The PDK used here is ASAP7 with modified .lib files: the timing, capacitance and power values were changed, while the .lef, .gds and wire RC files are unchanged. All results below are for the modified .lib, and differ from what the original PDK gives.

[src/rtl/mux_5_to_1_if.sv]
// Data/select bundle for mux_5_to_1: five data inputs, a 3-bit select,
// and the registered result plus the out-of-range select flag.
interface mux_5_to_1_if #(
  parameter int unsigned WIDTH = 1
);
  logic [WIDTH-1:0] ina;
  logic [WIDTH-1:0] inb;
  logic [WIDTH-1:0] inc;
  logic [WIDTH-1:0] ind;
  logic [WIDTH-1:0] ine;
  logic [2:0]       sel;
  logic [WIDTH-1:0] out;
  logic             sel_err;

  modport master (
    output ina, inb, inc, ind, ine, sel,
    input  out, sel_err
  );

  modport slave (
    input  ina, inb, inc, ind, ine, sel,
    output out, sel_err
  );
endinterface

[src/rtl/mux_5_to_1.sv]
// Registered 5:1 multiplexer. A select of 5..7 loads zeros and raises
// sel_err for that cycle. Reset is synchronous and active-high.
module mux_5_to_1 #(
  parameter int unsigned WIDTH = 1
) (
  input  logic         clk,
  input  logic         reset,
  mux_5_to_1_if.slave  bus
);

  typedef enum logic [2:0] {
    SEL_A = 3'd0,
    SEL_B = 3'd1,
    SEL_C = 3'd2,
    SEL_D = 3'd3,
    SEL_E = 3'd4
  } sel_e;

  logic [WIDTH-1:0] out_q;
  logic             sel_err_q;

  // Only the selected input reaches the register, so X/Z on any other input stays out.
  always_ff @(posedge clk) begin
    if (reset) begin
      out_q     <= '0;
      sel_err_q <= 1'b0;
    end else begin
      sel_err_q <= 1'b0;
      case (sel_e'(bus.sel))
        SEL_A:   out_q <= bus.ina;
        SEL_B:   out_q <= bus.inb;
        SEL_C:   out_q <= bus.inc;
        SEL_D:   out_q <= bus.ind;
        SEL_E:   out_q <= bus.ine;
        default: begin
          out_q     <= '0;
          sel_err_q <= 1'b1;
        end
      endcase
    end
  end

  assign bus.out     = out_q;
  assign bus.sel_err = sel_err_q;

endmodule

[src/flat_wrapper.sv]
// flat-port wrapper written by rule: the top's interface ports become plain ports
module mux_5_to_1_flat 
#(
  parameter int unsigned WIDTH = 1
)
  (clk, reset, bus_ina, bus_inb, bus_inc, bus_ind, bus_ine, bus_sel, bus_out, bus_sel_err);
  mux_5_to_1_if #(.WIDTH(WIDTH)) bus_i ();
  input  logic clk;
  input  logic reset;
  input wire logic [$bits(bus_i.ina)-1:0] bus_ina;
  input wire logic [$bits(bus_i.inb)-1:0] bus_inb;
  input wire logic [$bits(bus_i.inc)-1:0] bus_inc;
  input wire logic [$bits(bus_i.ind)-1:0] bus_ind;
  input wire logic [$bits(bus_i.ine)-1:0] bus_ine;
  input wire logic [$bits(bus_i.sel)-1:0] bus_sel;
  output wire logic [$bits(bus_i.out)-1:0] bus_out;
  output wire logic [$bits(bus_i.sel_err)-1:0] bus_sel_err;
  assign bus_i.ina = bus_ina;
  assign bus_i.inb = bus_inb;
  assign bus_i.inc = bus_inc;
  assign bus_i.ind = bus_ind;
  assign bus_i.ine = bus_ine;
  assign bus_i.sel = bus_sel;
  assign bus_out = bus_i.out;
  assign bus_sel_err = bus_i.sel_err;
  mux_5_to_1 #(.WIDTH(WIDTH)) u_core (.clk(clk), .reset(reset), .bus(bus_i));
endmodule
[config.mk]
export PLATFORM = asap7
export DESIGN_NAME = mux_5_to_1_flat
export DESIGN_NICKNAME = d
export VERILOG_FILES = /design/src/rtl/mux_5_to_1_if.sv /design/src/rtl/mux_5_to_1.sv /design/src/flat_wrapper.sv
export SDC_FILE = /design/constraint.sdc
export NUM_CORES = 1
export LEC_CHECK = 0
export BC_NLDM_LIB_FILES = /design/modified/asap7sc7p5t_AO_RVT_FF_nldm_211120.lib /design/modified/asap7sc7p5t_INVBUF_RVT_FF_nldm_220122.lib /design/modified/asap7sc7p5t_OA_RVT_FF_nldm_211120.lib /design/modified/asap7sc7p5t_SIMPLE_RVT_FF_nldm_211120.lib /design/modified/asap7sc7p5t_SEQ_RVT_FF_nldm_220123.lib
export BUFFER_PORTS_ARGS = -buffer_cell BUFx2_ASAP7_75t_R
export CAP_MARGIN = 20
export CORE_AREA = 2.5 2.5 6.6 6.8
export CORNER = BC
export DETAILED_ROUTE_END_ITERATION = 10
export DIE_AREA = 0 0 9.1 9.3
export PLACE_DENSITY = 0.39
export SKIP_LAST_GASP = 1
export SYNTH_ARGS = -nofsm -noshare
export SYNTH_HDL_FRONTEND = slang
export SYNTH_SLANG_ARGS = --single-unit
[constraint.sdc]
# times in ps, capacitances in fF
create_clock -name clk -period 240 [get_ports clk]
set_clock_uncertainty 5 [all_clocks]
set_input_delay 48 -clock clk [delete_from_list [all_inputs] [get_ports clk]]
set_output_delay 48 -clock clk [all_outputs]
set_load 5 [all_outputs]
[asap7_excerpts/config.mk]
# From asap7/config.mk (excerpt)
# The design's config.mk overrides what is set with ?=.
export DONT_USE_CELLS          = *x1p*_ASAP7* *xp*_ASAP7*
export DONT_USE_CELLS          += SDF* ICG*
export MIN_ROUTING_LAYER       ?= M2
export MIN_CLK_ROUTING_LAYER   ?= M4
export MAX_ROUTING_LAYER       ?= M7
[asap7_excerpts/tech.lef]
# From asap7/lef/asap7_tech_1x_201209.lef (excerpt)
LAYER M2
  TYPE ROUTING ;
  DIRECTION HORIZONTAL ;
  WIDTH 0.018 ;
  PITCH 0.045 0.036 ;
END M2
LAYER M3
  TYPE ROUTING ;
  DIRECTION VERTICAL ;
  PITCH 0.036 ;
  WIDTH 0.018 ;
END M3
LAYER M4
  TYPE ROUTING ;
  DIRECTION HORIZONTAL ;
  PITCH 0.048 ;
  WIDTH 0.024 ;
END M4
LAYER M5
  TYPE ROUTING ;
  DIRECTION VERTICAL ;
  PITCH 0.048 ;
  WIDTH 0.024 ;
END M5
LAYER M6
  TYPE ROUTING ;
  DIRECTION HORIZONTAL ;
  PITCH 0.064 ;
  WIDTH 0.032 ;
END M6
LAYER M7
  TYPE ROUTING ;
  DIRECTION VERTICAL ;
  PITCH 0.064 ;
  WIDTH 0.032 ;
  TYPE ROUTING ;
  DIRECTION VERTICAL ;
END M7
# From asap7/lef/asap7sc7p5t_28_R_1x_220121a.lef (excerpt)
SITE asap7sc7p5t
  CLASS CORE ;
  SIZE 0.054 BY 0.270 ;
END asap7sc7p5t
[asap7_excerpts/setRC.tcl]
# From asap7/setRC.tcl (excerpt)
# kohm/um and fF/um, for estimates until the routed wires are extracted.
set_layer_rc -layer M2 -resistance 4.62311E-02 -capacitance 1.84542E-01
set_layer_rc -layer M3 -resistance 3.63251E-02 -capacitance 1.53955E-01
set_layer_rc -layer M4 -resistance 2.03083E-02 -capacitance 1.89434E-01
set_layer_rc -layer M5 -resistance 1.93005E-02 -capacitance 1.71593E-01
set_layer_rc -layer M6 -resistance 1.18619E-02 -capacitance 1.76146E-01
set_layer_rc -layer M7 -resistance 1.25311E-02 -capacitance 1.47030E-01
set_wire_rc -signal -resistance 3.23151E-02 -capacitance 1.73323E-01
set_wire_rc -clock -resistance 5.13971E-02 -capacitance 1.44549E-01
[asap7_excerpts/modified/cells.lib]
/* modified .lib (not the original values) */
/* An excerpt, not the whole library; the values are the modified ones that the flow read. Cells:
   for some kinds of gate, the type with the most total area after synthesis of run 1. It also
   covers part of the worst setup path after synthesis of run 1. Delay tables are given for some
   arcs of that path, cut to the rows and columns near its slews and loads. Where several tables fit
   an arc's edges, the slowest sets its delay; tables that set no delay on this path are left out.
   Further tables are examples, with their first few index points only. All files have the units and
   conditions of the first. Other cells, attributes and tables are omitted. */
/* /design/modified/asap7sc7p5t_AO_RVT_FF_nldm_211120.lib (modified) */
library (asap7sc7p5t_AO_RVT_FF_nldm_211120) {
  delay_model : table_lookup;
  capacitive_load_unit (1,ff);
  leakage_power_unit : "1pW";
  time_unit : "1ps";
  voltage_unit : "1V";
  nom_voltage : 0.77;
  lu_table_template (delay_template_7x7_x1) {
    variable_1 : input_net_transition;
    variable_2 : total_output_net_capacitance;
  }
  power_lut_template (power_template_7x7_x1) {
    variable_1 : input_transition_time;
    variable_2 : total_output_net_capacitance;
  }
  cell (AO21x1_ASAP7_75t_R) {
    area : 0.08748;
    leakage_power () {
      value : 43.468;
    }
    pin (Y) {
      direction : output;
      function : "(A1 * A2) + (B)";
      max_capacitance : 46.08;
      timing () {
        related_pin : "B";
        timing_sense : positive_unate;
        timing_type : combinational;
        when : "(!A1 * A2)";
        cell_fall (delay_template_7x7_x1) {
          index_1 ("5, 10");
          index_2 ("0.72, 1.44");
          values ( \
            "28.1735, 32.2775", \
            "30.2693, 34.3766" \
          );
        }
      }
      internal_power () {
        related_pin : "B";
        when : "(!A1 * !A2)";
        rise_power (power_template_7x7_x1) {
          index_1 ("5, 10, 20");
          index_2 ("0.72, 1.44");
          values ( \
            "0.145739, 0.152595", \
            "0.138741, 0.144383", \
            "0.134644, 0.139758" \
          );
        }
      }
    }
    pin (A1) {
      direction : input;
      capacitance : 0.81221;
      rise_capacitance : 0.81221;
      fall_capacitance : 0.801192;
    }
    pin (A2) {
      direction : input;
      capacitance : 0.830767;
      rise_capacitance : 0.830767;
      fall_capacitance : 0.830541;
    }
    pin (B) {
      direction : input;
      capacitance : 0.831147;
      rise_capacitance : 0.821132;
      fall_capacitance : 0.831147;
    }
  }
  cell (AO21x2_ASAP7_75t_R) {
    area : 0.10206;
    pin (Y) {
      direction : output;
      function : "(A1 * A2) + (B)";
      max_capacitance : 92.16;
      timing () {
        related_pin : "A2";
        timing_sense : positive_unate;
        timing_type : combinational;
        cell_fall (delay_template_7x7_x1) {
          index_1 ("5, 10, 20");
          index_2 ("1.44, 2.88");
          values ( \
            "31.4605, 36.1075", \
            "33.9552, 38.6035", \
            "39.6821, 44.2678" \
          );
        }
      }
    }
    pin (A1) {
      direction : input;
      capacitance : 0.811722;
      rise_capacitance : 0.811722;
      fall_capacitance : 0.802908;
    }
    pin (A2) {
      direction : input;
      capacitance : 0.832581;
      rise_capacitance : 0.832481;
      fall_capacitance : 0.832581;
    }
    pin (B) {
      direction : input;
      capacitance : 0.832912;
      rise_capacitance : 0.823487;
      fall_capacitance : 0.832912;
    }
  }
  cell (AO32x1_ASAP7_75t_R) {
    area : 0.11664;
    pin (Y) {
      direction : output;
      function : "(A1 * A2 * A3) + (B1 * B2)";
      max_capacitance : 46.08;
      timing () {
        related_pin : "B2";
        timing_sense : positive_unate;
        timing_type : combinational;
        when : "(A1 * A2 * !A3 * B1)";
        cell_fall (delay_template_7x7_x1) {
          index_1 ("5, 10, 20");
          index_2 ("0.72, 1.44");
          values ( \
            "39.3843, 44.0413", \
            "42.0451, 46.7203", \
            "47.9486, 52.5857" \
          );
        }
      }
    }
    pin (A1) {
      direction : input;
      capacitance : 0.728272;
      rise_capacitance : 0.721853;
      fall_capacitance : 0.728272;
    }
    pin (A2) {
      direction : input;
      capacitance : 0.615355;
      rise_capacitance : 0.615355;
      fall_capacitance : 0.610968;
    }
    pin (A3) {
      direction : input;
      capacitance : 0.677857;
      rise_capacitance : 0.677857;
      fall_capacitance : 0.67312;
    }
    pin (B1) {
      direction : input;
      capacitance : 0.636541;
      rise_capacitance : 0.635558;
      fall_capacitance : 0.636541;
    }
    pin (B2) {
      direction : input;
      capacitance : 0.580447;
      rise_capacitance : 0.580447;
      fall_capacitance : 0.573721;
    }
  }
}
/* /design/modified/asap7sc7p5t_INVBUF_RVT_FF_nldm_220122.lib (modified) */
library (asap7sc7p5t_INVBUF_RVT_FF_nldm_211120) {
  lu_table_template (delay_template_7x7_x1) {
    variable_1 : input_net_transition;
    variable_2 : total_output_net_capacitance;
  }
  power_lut_template (power_template_7x7_x1) {
    variable_1 : input_transition_time;
    variable_2 : total_output_net_capacitance;
  }
  cell (INVx1_ASAP7_75t_R) {
    area : 0.04374;
    leakage_power () {
      value : 26.4191;
    }
    pin (Y) {
      direction : output;
      function : "!A";
      max_capacitance : 46.08;
      timing () {
        related_pin : "A";
        timing_sense : negative_unate;
        timing_type : combinational;
        cell_rise (delay_template_7x7_x1) {
          index_1 ("5, 10");
          index_2 ("0.72, 1.44");
          values ( \
            "8.08245, 11.1557", \
            "10.3825, 13.7727" \
          );
        }
      }
      internal_power () {
        related_pin : "A";
        rise_power (power_template_7x7_x1) {
          index_1 ("5, 10, 20");
          index_2 ("0.72, 1.44");
          values ( \
            "0.13738, 0.141489", \
            "0.132274, 0.134746", \
            "0.134057, 0.135024" \
          );
        }
      }
    }
    pin (A) {
      direction : input;
      capacitance : 0.991388;
      rise_capacitance : 0.991333;
      fall_capacitance : 0.991388;
    }
  }
}
/* /design/modified/asap7sc7p5t_OA_RVT_FF_nldm_211120.lib (modified) */
library (asap7sc7p5t_OA_RVT_FF_nldm_211120) {
  lu_table_template (delay_template_7x7_x1) {
    variable_1 : input_net_transition;
    variable_2 : total_output_net_capacitance;
  }
  cell (OA211x2_ASAP7_75t_R) {
    area : 0.11664;
    leakage_power () {
      value : 98.883;
    }
    pin (Y) {
      direction : output;
      function : "(A1 * B * C) + (A2 * B * C)";
      max_capacitance : 92.16;
      timing () {
        related_pin : "A1";
        timing_sense : positive_unate;
        timing_type : combinational;
        cell_rise (delay_template_7x7_x1) {
          index_1 ("5, 10");
          index_2 ("1.44, 2.88");
          values ( \
            "23.618, 27.1371", \
            "25.35, 28.7523" \
          );
        }
      }
    }
    pin (A1) {
      direction : input;
      capacitance : 0.524931;
      rise_capacitance : 0.52054;
      fall_capacitance : 0.524931;
    }
    pin (A2) {
      direction : input;
      capacitance : 0.553306;
      rise_capacitance : 0.552965;
      fall_capacitance : 0.553306;
    }
    pin (B) {
      direction : input;
      capacitance : 0.423906;
      rise_capacitance : 0.423906;
      fall_capacitance : 0.417382;
    }
    pin (C) {
      direction : input;
      capacitance : 0.433843;
      rise_capacitance : 0.433843;
      fall_capacitance : 0.425968;
    }
  }
}
/* /design/modified/asap7sc7p5t_SIMPLE_RVT_FF_nldm_211120.lib (modified) */
library (asap7sc7p5t_SIMPLE_RVT_FF_nldm_250407) {
  lu_table_template (delay_template_7x7) {
    variable_1 : input_net_transition;
    variable_2 : total_output_net_capacitance;
  }
  cell (AND2x4_ASAP7_75t_R) {
    area : 0.1458;
    cell_leakage_power : 126.12;
    leakage_power () {
      value : 126.12;
    }
    pin (Y) {
      direction : output;
      function : "(A * B)";
      max_capacitance : 184.32;
      timing () {
        related_pin : "A";
        timing_sense : positive_unate;
        timing_type : combinational;
        cell_fall (delay_template_7x7) {
          index_1 ("5, 10, 20");
          index_2 ("2.88, 5.76");
          values ( \
            "15.6991, 18.1533", \
            "17.5674, 20.0222", \
            "21.2011, 23.6539" \
          );
        }
      }
    }
    pin (A) {
      direction : input;
      capacitance : 1.37651;
      rise_capacitance : 1.37651;
      fall_capacitance : 1.34893;
    }
    pin (B) {
      direction : input;
      capacitance : 1.32651;
      rise_capacitance : 1.32415;
      fall_capacitance : 1.32651;
    }
  }
  cell (NOR2x1_ASAP7_75t_R) {
    area : 0.08748;
    cell_leakage_power : 49.084;
    leakage_power () {
      value : 49.084;
    }
    pin (Y) {
      direction : output;
      function : "(!A * !B)";
      max_capacitance : 46.08;
      timing () {
        related_pin : "A";
        timing_sense : negative_unate;
        timing_type : combinational;
        cell_rise (delay_template_7x7) {
          index_1 ("5, 10, 20");
          index_2 ("0.72, 1.44, 2.88");
          values ( \
            "9.33562, 11.9348, 17.0185", \
            "11.0125, 13.6947, 18.8038", \
            "13.1729, 16.3707, 22.0478" \
          );
        }
      }
    }
    pin (A) {
      direction : input;
      capacitance : 1.23107;
      rise_capacitance : 1.18961;
      fall_capacitance : 1.23107;
    }
    pin (B) {
      direction : input;
      capacitance : 1.24773;
      rise_capacitance : 1.24773;
      fall_capacitance : 1.24552;
    }
  }
}
/* /design/modified/asap7sc7p5t_SEQ_RVT_FF_nldm_220123.lib (modified) */
library (asap7sc7p5t_SEQ_RVT_FF_nldm_220123) {
  lu_table_template (delay_template_7x7) {
    variable_1 : input_net_transition;
    variable_2 : total_output_net_capacitance;
  }
  power_lut_template (passive_power_template_7x1) {
    variable_1 : input_transition_time;
  }
  cell (DFFHQNx1_ASAP7_75t_R) {
    area : 0.2916;
    leakage_power () {
      value : 106.996;
    }
    pin (QN) {
      direction : output;
      function : "IQN";
      max_capacitance : 46.08;
      timing () {
        related_pin : "CLK";
        timing_sense : non_unate;
        timing_type : rising_edge;
        cell_rise (delay_template_7x7) {
          index_1 ("5, 10, 20");
          index_2 ("0.72, 1.44, 2.88");
          values ( \
            "46.5818, 51.179, 58.6954", \
            "48.7524, 53.2946, 60.8196", \
            "52.2905, 56.8905, 64.4056" \
          );
        }
      }
    }
    pin (CLK) {
      direction : input;
      capacitance : 0.678613;
      rise_capacitance : 0.672684;
      fall_capacitance : 0.678613;
      internal_power () {
        when : "(!D * !QN)";
        fall_power (passive_power_template_7x1) {
          index_1 ("5, 10, 20");
          values ( \
            "1.03651, 1.02815, 1.0207" \
          );
        }
      }
    }
    pin (D) {
      direction : input;
      capacitance : 0.807755;
      rise_capacitance : 0.807755;
      fall_capacitance : 0.805033;
    }
    ff (IQN,IQNN) {
      clocked_on : "CLK";
      next_state : "!D";
    }
  }
}
# results with the modified .lib
* After elaboration in Yosys (flattened, before gate mapping)
Index checks and enable logic that the tools add are counted.
** Cells by class
- Reduce and logical (&&, ||, !) cells :: 2
- Mux-type cells :: 2
- Equal/unequal tests :: 4
** Operator list (count)
- 3-bit by 2-bit == test with 1-bit output, second input constant :: 2
- 1-bit case mux with 5 select lines :: 1
- 5-bit OR reduction :: 1
- 3-bit by 1-bit == test with 1-bit output, second input constant :: 1
- 3-bit == test, second input constant :: 1
- 3-bit logical NOT :: 1
- 1-bit two-way mux :: 1
** Storage, ports and cells
- Word-level logic and storage cells :: 10
- Register bits after elaboration :: 2

* Longest topological paths before layout
Gate-level depths: netlist of run 1.
- Depth after elaboration :: 3
- Mapped depth :: 4
- Mapped depth without buffers :: 4

* Worst setup path before layout of run 1
Ideal clock, no wire load.
- Path type :: input to register
- From :: input bus_inb
- To :: register u_core.out_q, in the netlist u_core.bus.out
- Stages :: 4
- Data required time :: 219.2 ps
- Data arrival time :: 167.7 ps
- Slack :: 51.4 ps
- Cell sequence :: AND2x4 -> AO21x1 -> AO32x1 -> AO21x2
** On the way
- Cells in the longest elaborated chain, start to end :: 1
** RTL lines
- start, declared :: line flat_wrapper.sv:11 : input wire logic [$bits(bus_i.inb)-1:0] bus_inb;
- 1-bit case mux with 5 select lines :: line mux_5_to_1.sv:29 : case (sel_e'(bus.sel))
- end signal, assigned :: line mux_5_to_1.sv:30 : SEL_A: out_q <= bus.ina;
- end signal, assigned :: line mux_5_to_1.sv:31 : SEL_B: out_q <= bus.inb;
- end signal, assigned :: line mux_5_to_1.sv:32 : SEL_C: out_q <= bus.inc;
- end, declared :: line mux_5_to_1.sv:19 : logic [WIDTH-1:0] out_q;
No other way between the ends.
A chain may end at the register's enable or synchronous reset.

* Worst setup path in the final report of run 1
- From :: input bus_sel[0]
- To :: register u_core.out_q, in the netlist u_core.bus.out
** On the way
- Cells in the longest elaborated chain, start to end :: 2
- Elaborated cells on any way between the ends :: 6
- Classes of those cells :: eq/ne (4); mux (1); reduce/logical (1)
** RTL lines
- start, declared :: line flat_wrapper.sv:15 : input wire logic [$bits(bus_i.sel)-1:0] bus_sel;
- 3-bit == test, or another cell as far along :: line mux_5_to_1.sv:29
- 1-bit case mux with 5 select lines * :: line mux_5_to_1.sv:29
Every way passes the cells marked *; elsewhere a longest branch is shown, timed or not.

* Use of the excerpt's cells after synthesis of run 1
** Cells by type
- DFFHQNx1 :: count 2, area 0.583 um2
- AO21x1 :: count 2, area 0.175 um2
- INVx1 :: count 4, area 0.175 um2
- NOR2x1 :: count 2, area 0.175 um2
- AND2x4 :: count 1, area 0.146 um2
- AO32x1 :: count 1, area 0.117 um2
- OA211x2 :: count 1, area 0.117 um2
- AO21x2 :: count 1, area 0.102 um2
- other types (3) :: count 3, area 0.262 um2
- all cells :: count 17, area 1.852 um2

* Worst setup path after synthesis of run 1, arc by arc
Ideal clock, no wire load.
** Launch
- Path type :: input to register
- Input arrival :: 48.0 ps
** Arc by arc
- AND2x4 :: timing arc A to Y, edges fall to fall, slew at the input 0.0 ps, output load 0.83 fF, arc delay 12.1 ps
- AO21x1 :: timing arc B to Y, edges fall to fall, slew at the input 5.1 ps, output load 0.57 fF, arc delay 27.4 ps
- AO32x1 :: timing arc B2 to Y, edges fall to fall, slew at the input 12.2 ps, output load 0.83 fF, arc delay 44.1 ps
- AO21x2 :: timing arc A2 to Y, edges fall to fall, slew at the input 17.4 ps, output load 0.81 fF, arc delay 36.2 ps
** At the end point
- Data arrival time :: 167.7 ps
- Data required time :: 219.2 ps
- Slack :: 51.4 ps

# results with the modified .lib
==> results.json, run 1 <==
{
  "grt_pass1_vias": 191,
  "syn_area_sq_um": 1.85,
  "nets": 43,
  "outcome": "complete, no violations",
  "vias": 180,
  "grt_use_m4_pct": 2.48,
  "synth.net_count": 27,
  "gp_congestion": 0.455,
  "critPathTopFamily": "compound AO/OA/AOI/OAI gates",
  "rsz0062_at_grt": "no",
  "synth-seq-cells": 2,
  "cts_setup_buffers": 0,
  "synth_top_area_cell": "DFFHQNx1",
  "port_buffers": 11,
  "grt_use_m3_pct": 0.965,
  "multi_input_area_sq_um": 1.02,
  "synth_compound_area_share_pct": 27.6,
  "wl_per_cell_microns": 1.03,
  "syn_inst": 17,
  "fin_crit_sh_pct": 78.0,
  "coreArea_sq_um": 16.4,
  "drive_gt1_share_pct": 61.3,
  "grt_max_degree": 6,
  "num-fill-cells": 85,
  "drtIter0Drc": 0,
  "synth_cell_type_count": 11,
  "post-route-min-period_ps": 187,
  "setup_viol": 0,
  "start_kind": "primary input",
  "fin_setup_tns_ps": 0,
  "worstMarginPinSlew_ps": 25.5,
  "area_growth_pct": 102,
  "yosys_warnings": 1,
  "cp_num_buf_inv": 1,
  "max_freq_mhz": 5340,
  "htreeDepth": 1,
  "critPathCaptureType": "register",
  "leakagePower_nw": 1.44,
  "clock-root-buffer": "BUFx2",
  "yosysTopAreaCellShare_pct": 31.5,
  "worstPathCellList": "BUFx2, AND2x4, AO21x1, AO32x1, AO21x2",
  "fin_util_pct": 22.8,
  "path_max_fanout": 5,
  "yosysSeqAreaShare_pct": 31.5,
  "seq_area_sq_um": 0.583,
  "ant_nets": 0,
  "grt_busiest_layer": "M4",
  "hold_buffers": 0,
  "cts_tree": "built",
  "synthXorXnorAreaFrac_pct": 0,
  "grt.total_usage_pct": 1.02,
  "synthAdderAreaFrac_pct": 0,
  "pin_count": 12,
  "final_hold_viol_count": 0,
  "clk_pin_slew_ps": 6,
  "maxSlewViolCount": 0,
  "yosys.area_share.simple_pct": 27.6,
  "whs_path_depth": 2,
  "critPathArrivalTime_ps": 199,
  "die_area_sq_um": 84.6,
  "slew_headroom_pct": 92.0,
  "cp_num_cells": 5,
  "grt_overflow": 0,
  "synth_comb_area_leader": "simple AND/OR/NAND/NOR gates",
  "grt_pass1_wl_microns": 91,
  "die_w_microns": 9.10,
  "slowest_delay_ps": 46,
  "crit_slowest_cell": "AO32x1",
  "critPathKind": "in2reg",
  "drt_wl_total_microns": 63,
  "cts_buffer_depth": 2,
  "ir_drop_mv": 2.54,
  "dieHeight_microns": 9.30,
  "cts_buffers": 3,
  "pwr_density_cell_nw_per_um2": 15500,
  "row_count": 15,
  "max-cap-violations": 0,
  "antenna_cells": 0,
  "grtUsagem2_pct": 0.934,
  "hold_path.class": "in2reg",
  "firstDrtPassIters": 1,
  "synth.area.top_cells": "DFFHQNx1 31%, AO21x1 9.4%, INVx1 9.4%",
  "ctsResizeCount": 0,
  "cts.sinks": 2,
  "vias_per_cell": 2.95,
  "drc": 0,
  "cp_data_required_time_ps": 252,
  "start_util_pct": 11.3,
  "avgSynthCellArea_sq_um": 0.109
}
==> flip-flops by register name (all words and copies together), names as in the netlist <==
register            count
u_core.bus.out          1
u_core.bus.sel_err      1
==> synth_stat cells <==
cell / n
AO32x1: 1
INVx3: 1
AO21x1: 2
AO21x2: 1
AND4x1: 1
OA211x2: 1
NOR2x1: 2
AND2x2: 1
DFFHQNx1: 2
AND2x4: 1
INVx1: 4
==> logic make-up after synthesis <==
logic type             Yosys count
AOI/OAI and AO/OA                5
buffers and inverters            5
DFF                              2
and+or+nand+nor                  5
==> through the flow <==
step / instance area, sq um / setup WS, ps / hold WS, ps / power, W / cells
detailed placement: 3.53 / 20.1 / 73.7 / 0.0000331 / 58
CTS: 3.75 / 53.7 / 44.8 / 0.0000587 / 61
finish: 3.75 / 52.9 / 45.4 / 0.0000580 / 61
global placement: 3.53 / 20.6 / 74.0 / 0.0000331 / 58
global route: 3.75 / 52.9 / 45.2 / 0.0000595 / 61
floorplan: 1.85 / 51.4 / 55.4 / 0.0000268 / 17
==> power breakdown <==
group           total, W  internal, W  switching, W
Combinational  0.0000132   0.00000717    0.00000602
Sequential     0.0000196    0.0000193   0.000000276
Clock          0.0000253    0.0000168    0.00000849
==> cells in the final DEF (no fill, tap or decap), drive strengths merged <==
cell type and count:
OA211 1, AO32 1, DFFHQN 2, AO21 3, BUF 14, NOR2 2
INV 5, AND2 2, AND4 1
==> layout make-up <==
cell class              instances  share of cell area, %
clock buffers                   3                   5.84
repair buffers                 11                   21.4
multi-input cells              10                   27.2
well taps                      30                   23.3
flip-flops and latches          2                   15.6
inverters                       5                   6.61
==> per-layer routing <==
metal / wire, microns / share of wire (%)
M4: 26 / 41
M5: 3 / 4.8
M3: 17 / 27
M7: 0 / 0
M2: 15 / 24
M6: 0 / 0
==> final timing paths <==
kind | slack, ps | startpoint | endpoint
worst max-delay path | 53 | bus_sel[0] | u_core.bus.out$_SDFF_PP0_
worst min-delay path | 45 | bus_sel[1] | u_core.bus.sel_err$_SDFF_PP0_
Note: power is estimated with default switching activity, not from simulation.
==> run 2, diff against run 1 <==
--- a/config.mk
+++ b/config.mk
@@ -12,7 +12,7 @@
 export CORNER = BC
 export DETAILED_ROUTE_END_ITERATION = 10
 export DIE_AREA = 0 0 9.1 9.3
-export PLACE_DENSITY = 0.39
+export PLACE_DENSITY = 0.4
 export SKIP_LAST_GASP = 1
 export SYNTH_ARGS = -nofsm -noshare
 export SYNTH_HDL_FRONTEND = slang
==> constraint.sdc (replaced) <==
# times in ps, capacitances in fF
create_clock -name clk -period 160 [get_ports clk]
set_clock_uncertainty 5 [all_clocks]
set_input_delay 32 -clock clk [delete_from_list [all_inputs] [get_ports clk]]
set_output_delay 32 -clock clk [all_outputs]
set_load 5 [all_outputs]
# results with the modified .lib
==> run 2 against run 1 <==
Against the previous run: sequential share of layout area shrank 0.97 points; non-clock buffer count rose by 2; core utilization rose by 1.5 points; worst hold slack worse by 16 ps; flip-flop and latch count stayed put; combinational power up 67%; first-iteration DRC count rose by 4; via count increased by 6.1%; largest cell class is now non-clock buffers.
==> results.json, run 2 (synthesized netlist as in run 1, its figures left out) <==
{
  "hpwl_microns": 62.1,
  "cts.sinks": 2,
  "firstDrtPassIters": 2,
  "grt.total_usage_pct": 1.13,
  "outcome": "complete, no violations",
  "final_common_cell": "BUFx2",
  "cp_num_cells": 5,
  "drtIter0Drc": 4,
  "fin_util_pct": 24.4,
  "hold_path.class": "in2reg",
  "critPathArrivalTime_ps": 169,
  "leakagePower_nw": 1.64,
  "max-cap-violations": 0,
  "vias_per_cell": 3.03,
  "drc": 0,
  "drt_wl_total_microns": 65,
  "port_buffers": 11,
  "die_area_sq_um": 84.6,
  "wl_m4_microns": 25,
  "slowest_delay_ps": 44,
  "row_count": 15,
  "hold_buffers": 0,
  "die_w_microns": 9.10,
  "m2_length_microns": 17,
  "critPathTopFamily": "compound AO/OA/AOI/OAI gates",
  "cp_data_required_time_ps": 172,
  "p_total_w": 0.0000892,
  "clk_pin_slew_ps": 6,
  "grt_overflow": 0,
  "nets": 45,
  "cts_tree": "built",
  "cts_setup_buffers": 0,
  "pin_count": 12,
  "critPathCaptureType": "register",
  "path_max_fanout": 1,
  "slew_headroom_pct": 92.4,
  "place_inst": 60,
  "start_util_pct": 11.3,
  "max_freq_mhz": 6360,
  "post-route-min-period_ps": 157,
  "pwr_density_cell_nw_per_um2": 22300,
  "clock-root-buffer": "BUFx2",
  "vias": 191,
  "drive_gt1_share_pct": 63.6,
  "fin_crit_sh_pct": 98.2,
  "layout.cells.non_filler": 63,
  "worstPathCellList": "BUFx2, AND2x4, AO21x1, AO32x1, AO21x2",
  "start_kind": "primary input",
  "num-fill-cells": 86,
  "rsz0062_at_grt": "no",
  "whs_path_depth": 2,
  "cts_buffer_depth": 2,
  "antenna_cells": 0,
  "gp_congestion": 0.457,
  "htreeDepth": 1,
  "final_hold_viol_count": 0,
  "fin_setup_tns_ps": 0,
  "ir_drop_mv": 4.12,
  "area_growth_pct": 116,
  "critPathKind": "in2reg",
  "grt_max_degree": 5,
  "grt_pass1_vias": 228,
  "ant_nets": 0,
  "cts_buffers": 3,
  "grt_pass1_wl_microns": 108,
  "worstMarginPinSlew_ps": 24.4,
  "maxSlewViolCount": 0,
  "setup_viol": 0,
  "dieHeight_microns": 9.30,
  "wl_per_cell_microns": 1.03,
  "final_cell_mix": "13 x BUFx2, 4 x INVx1",
  "routed-wl-m3_microns": 18,
  "coreArea_sq_um": 16.4,
  "crit_slowest_cell": "AO32x1",
  "cp_num_buf_inv": 1
}
==> run 2: path summary, 6_finish.rpt <==
path,from,endpoint,slack (ps)
worst min-delay path,bus_sel[1],u_core.bus.sel_err$_SDFF_PP0_,30
worst max-delay path,bus_inb,u_core.bus.out$_SDFF_PP0_,3
==> run 2: power by group <==
part / switching (W) / total, W / internal, W / leakage (nW)
Sequential: 0.000000418 / 0.0000293 / 0.0000289 / 0.230
Clock: 0.0000126 / 0.0000378 / 0.0000252 / 0.123
Combinational: 0.00000930 / 0.0000220 / 0.0000127 / 1.29
Total: 0.0000224 / 0.0000892 / 0.0000669 / 1.64
==> run 2: per-layer routing <==
metal	global-route usage [%]	part of all wire, %
M5	1.00	6.2
M2	1.40	26
M7	0	0
M3	1.36	28
M4	2.18	38
M6	0	0
==> run 2: area by class of cell <==
class                      count  area (sq um)  share of cell area [%]
clock buffer                   3         0.219                    5.47
inverter                       5         0.248                    6.20
multi-input combinational     10          1.02                    25.5
sequential                     2         0.583                    14.6
tap                           30         0.875                    21.9
timing repair buffer          13          1.05                    26.3
==> run 2: stage by stage <==
stage / hold slack [ps] / instance area (sq um) / setup WS [ps]
finish: 29.7 / 3.99 / 2.89
floorplan: 39.4 / 1.85 / -12.1
CTS: 29.4 / 3.99 / 0.178
global route: 29.3 / 3.99 / 0.299
global placement: 57.7 / 3.70 / -40.9
detailed placement: 58.2 / 3.70 / -40.5
==> run 2: repair_timing <==
| action | CTS | global route |
|---|---|---|
| pin swaps | 3 | 3 |
| resized for setup | 3 | 0 |
| setup endpoints to repair | 1 | 1 |
| hold endpoints to repair | 0 | 0 |
==> run 3, diff against run 2 <==
--- a/config.mk
+++ b/config.mk
@@ -12,6 +12,7 @@
 export CORNER = BC
 export DETAILED_ROUTE_END_ITERATION = 10
 export DIE_AREA = 0 0 9.1 9.3
+export MAX_ROUTING_LAYER = M5
 export PLACE_DENSITY = 0.4
 export SKIP_LAST_GASP = 1
 export SYNTH_ARGS = -nofsm -noshare
# results with the modified .lib
==> run 3 against run 2 <==
Against the previous run: flip-flop and latch count did not move; largest cell class unchanged; critical path depth did not move; final cell count rose by 1.6%; design area rose by 5.1%.
==> results.json, run 3 (synthesized netlist as in run 1, its figures left out) <==
{
  "critPathKind": "in2reg",
  "path_max_fanout": 4,
  "dieHeight_microns": 9.30,
  "drtIter0Drc": 4,
  "critPathCaptureType": "register",
  "drt_wl_total_microns": 67,
  "worstMarginPinSlew_ps": 24.1,
  "port_buffers": 11,
  "worstPathCellList": "BUFx12f, AND2x4, AO21x1, AO32x1, AO21x2",
  "gp_congestion": 0.490,
  "fin_ws_ps": 1.25,
  "pin_count": 12,
  "cts_buffers": 3,
  "fin_setup_tns_ps": 0,
  "drive_gt1_share_pct": 64.7,
  "dp_slack_ps": -41.3,
  "max-cap-violations": 0,
  "pwr_density_cell_nw_per_um2": 21700,
  "vias": 196,
  "final_hold_viol_count": 0,
  "final_cell_mix": "13 x BUFx2, 4 x INVx1, 3 x BUFx3",
  "cp_data_required_time_ps": 172,
  "coreArea_sq_um": 16.4,
  "clock-root-buffer": "BUFx2",
  "slowest_delay_ps": 45,
  "hold_path.class": "in2reg",
  "leakagePower_nw": 1.82,
  "rsz0062_at_grt": "no",
  "cts_buffer_depth": 2,
  "grt_pass1_vias": 240,
  "fin_crit_sh_pct": 99.2,
  "critPathArrivalTime_ps": 171,
  "firstDrtPassIters": 2,
  "row_count": 15,
  "grt_overflow": 0,
  "post-route-min-period_ps": 159,
  "cts_tree": "built",
  "htreeDepth": 1,
  "die_area_sq_um": 84.6,
  "grt_max_degree": 5,
  "nets": 46,
  "start_util_pct": 11.3,
  "max_freq_mhz": 6300,
  "p_total_w": 0.0000911,
  "grt_pass1_wl_microns": 107,
  "outcome": "complete, no violations",
  "setup_viol": 0,
  "wl_per_cell_microns": 1.05,
  "clk_pin_slew_ps": 6,
  "drc": 0,
  "area_growth_pct": 127,
  "die_w_microns": 9.10,
  "fin_util_pct": 25.6,
  "start_kind": "primary input",
  "cts.sinks": 2,
  "maxSlewViolCount": 0,
  "vias_per_cell": 3.06,
  "final_common_cell": "BUFx2",
  "ant_nets": 0,
  "crit_slowest_cell": "AO32x1",
  "ir_drop_mv": 3.78,
  "antenna_cells": 0,
  "grt.total_usage_pct": 1.45,
  "slew_headroom_pct": 92.5
}
run 3: cell count changes in the layout (fill, tap and decap cells not counted):
cell     before  now
BUFx12f       0    1
BUFx3         2    3
BUFx6f        1    0
run 3: critical path, delay by kind of cell:
kind	cells	cell delay (ps)
compound gates	3	111
buf+inv	1	11
simple gates	1	15
run 3: through the flow:
stage | hold slack [ps] | cell area, sq um | cells
after detailed placement | 70.5 | 3.79 | 61
after global routing | 37.3 | 4.20 | 64
after floorplan | 39.4 | 1.85 | 17
final | 37.9 | 4.20 | 64
after global placement | 69.9 | 3.79 | 61
after CTS | 37.2 | 4.20 | 64
run 3: repair_timing:
action	4_1_cts	5_1_grt
hold buffers	0	0
setup buffers	0	0
gates resized for setup	4	0
pin swaps	3	2
endpoints found under the setup margin	1	1
run 3: routing by layer:
| metal | global-route usage [%] | part of all wire (%) | wire (microns) | vias to the layer above |
|---|---|---|---|---|
| M5 | 1.00 | 6.0 | 4 | 0 |
| M2 | 1.15 | 25 | 17 | 89 |
| M7 | - | 0 | 0 | - |
| M1 | - | - | - | 90 |
| M3 | 1.47 | 30 | 20 | 14 |
| M4 | 2.23 | 37 | 25 | 3 |
| M6 | - | 0 | 0 | 0 |
run 3: final timing paths:
check                       from                             to  slack [ps]  depth (start not counted)
worst max-delay path  bus_sel[0]      u_core.bus.out$_SDFF_PP0_           1                          5
worst min-delay path  bus_sel[0]  u_core.bus.sel_err$_SDFF_PP0_          38                          3
run 3: power breakdown:
| part | switching [W] | internal (W) |
|---|---|---|
| Combinational | 0.00000962 | 0.0000144 |
| Clock | 0.0000125 | 0.0000252 |
| Sequential | 0.000000424 | 0.0000289 |
| Total | 0.0000226 | 0.0000686 |
run 3: cell type report:
cell class                 count  area (sq um)
tap                           30         0.875
clock buffer                   3         0.219
timing repair buffer          14          1.25
multi-input combinational     10          1.02
sequential                     2         0.583
fill                          86          12.2
inverter                       5         0.248
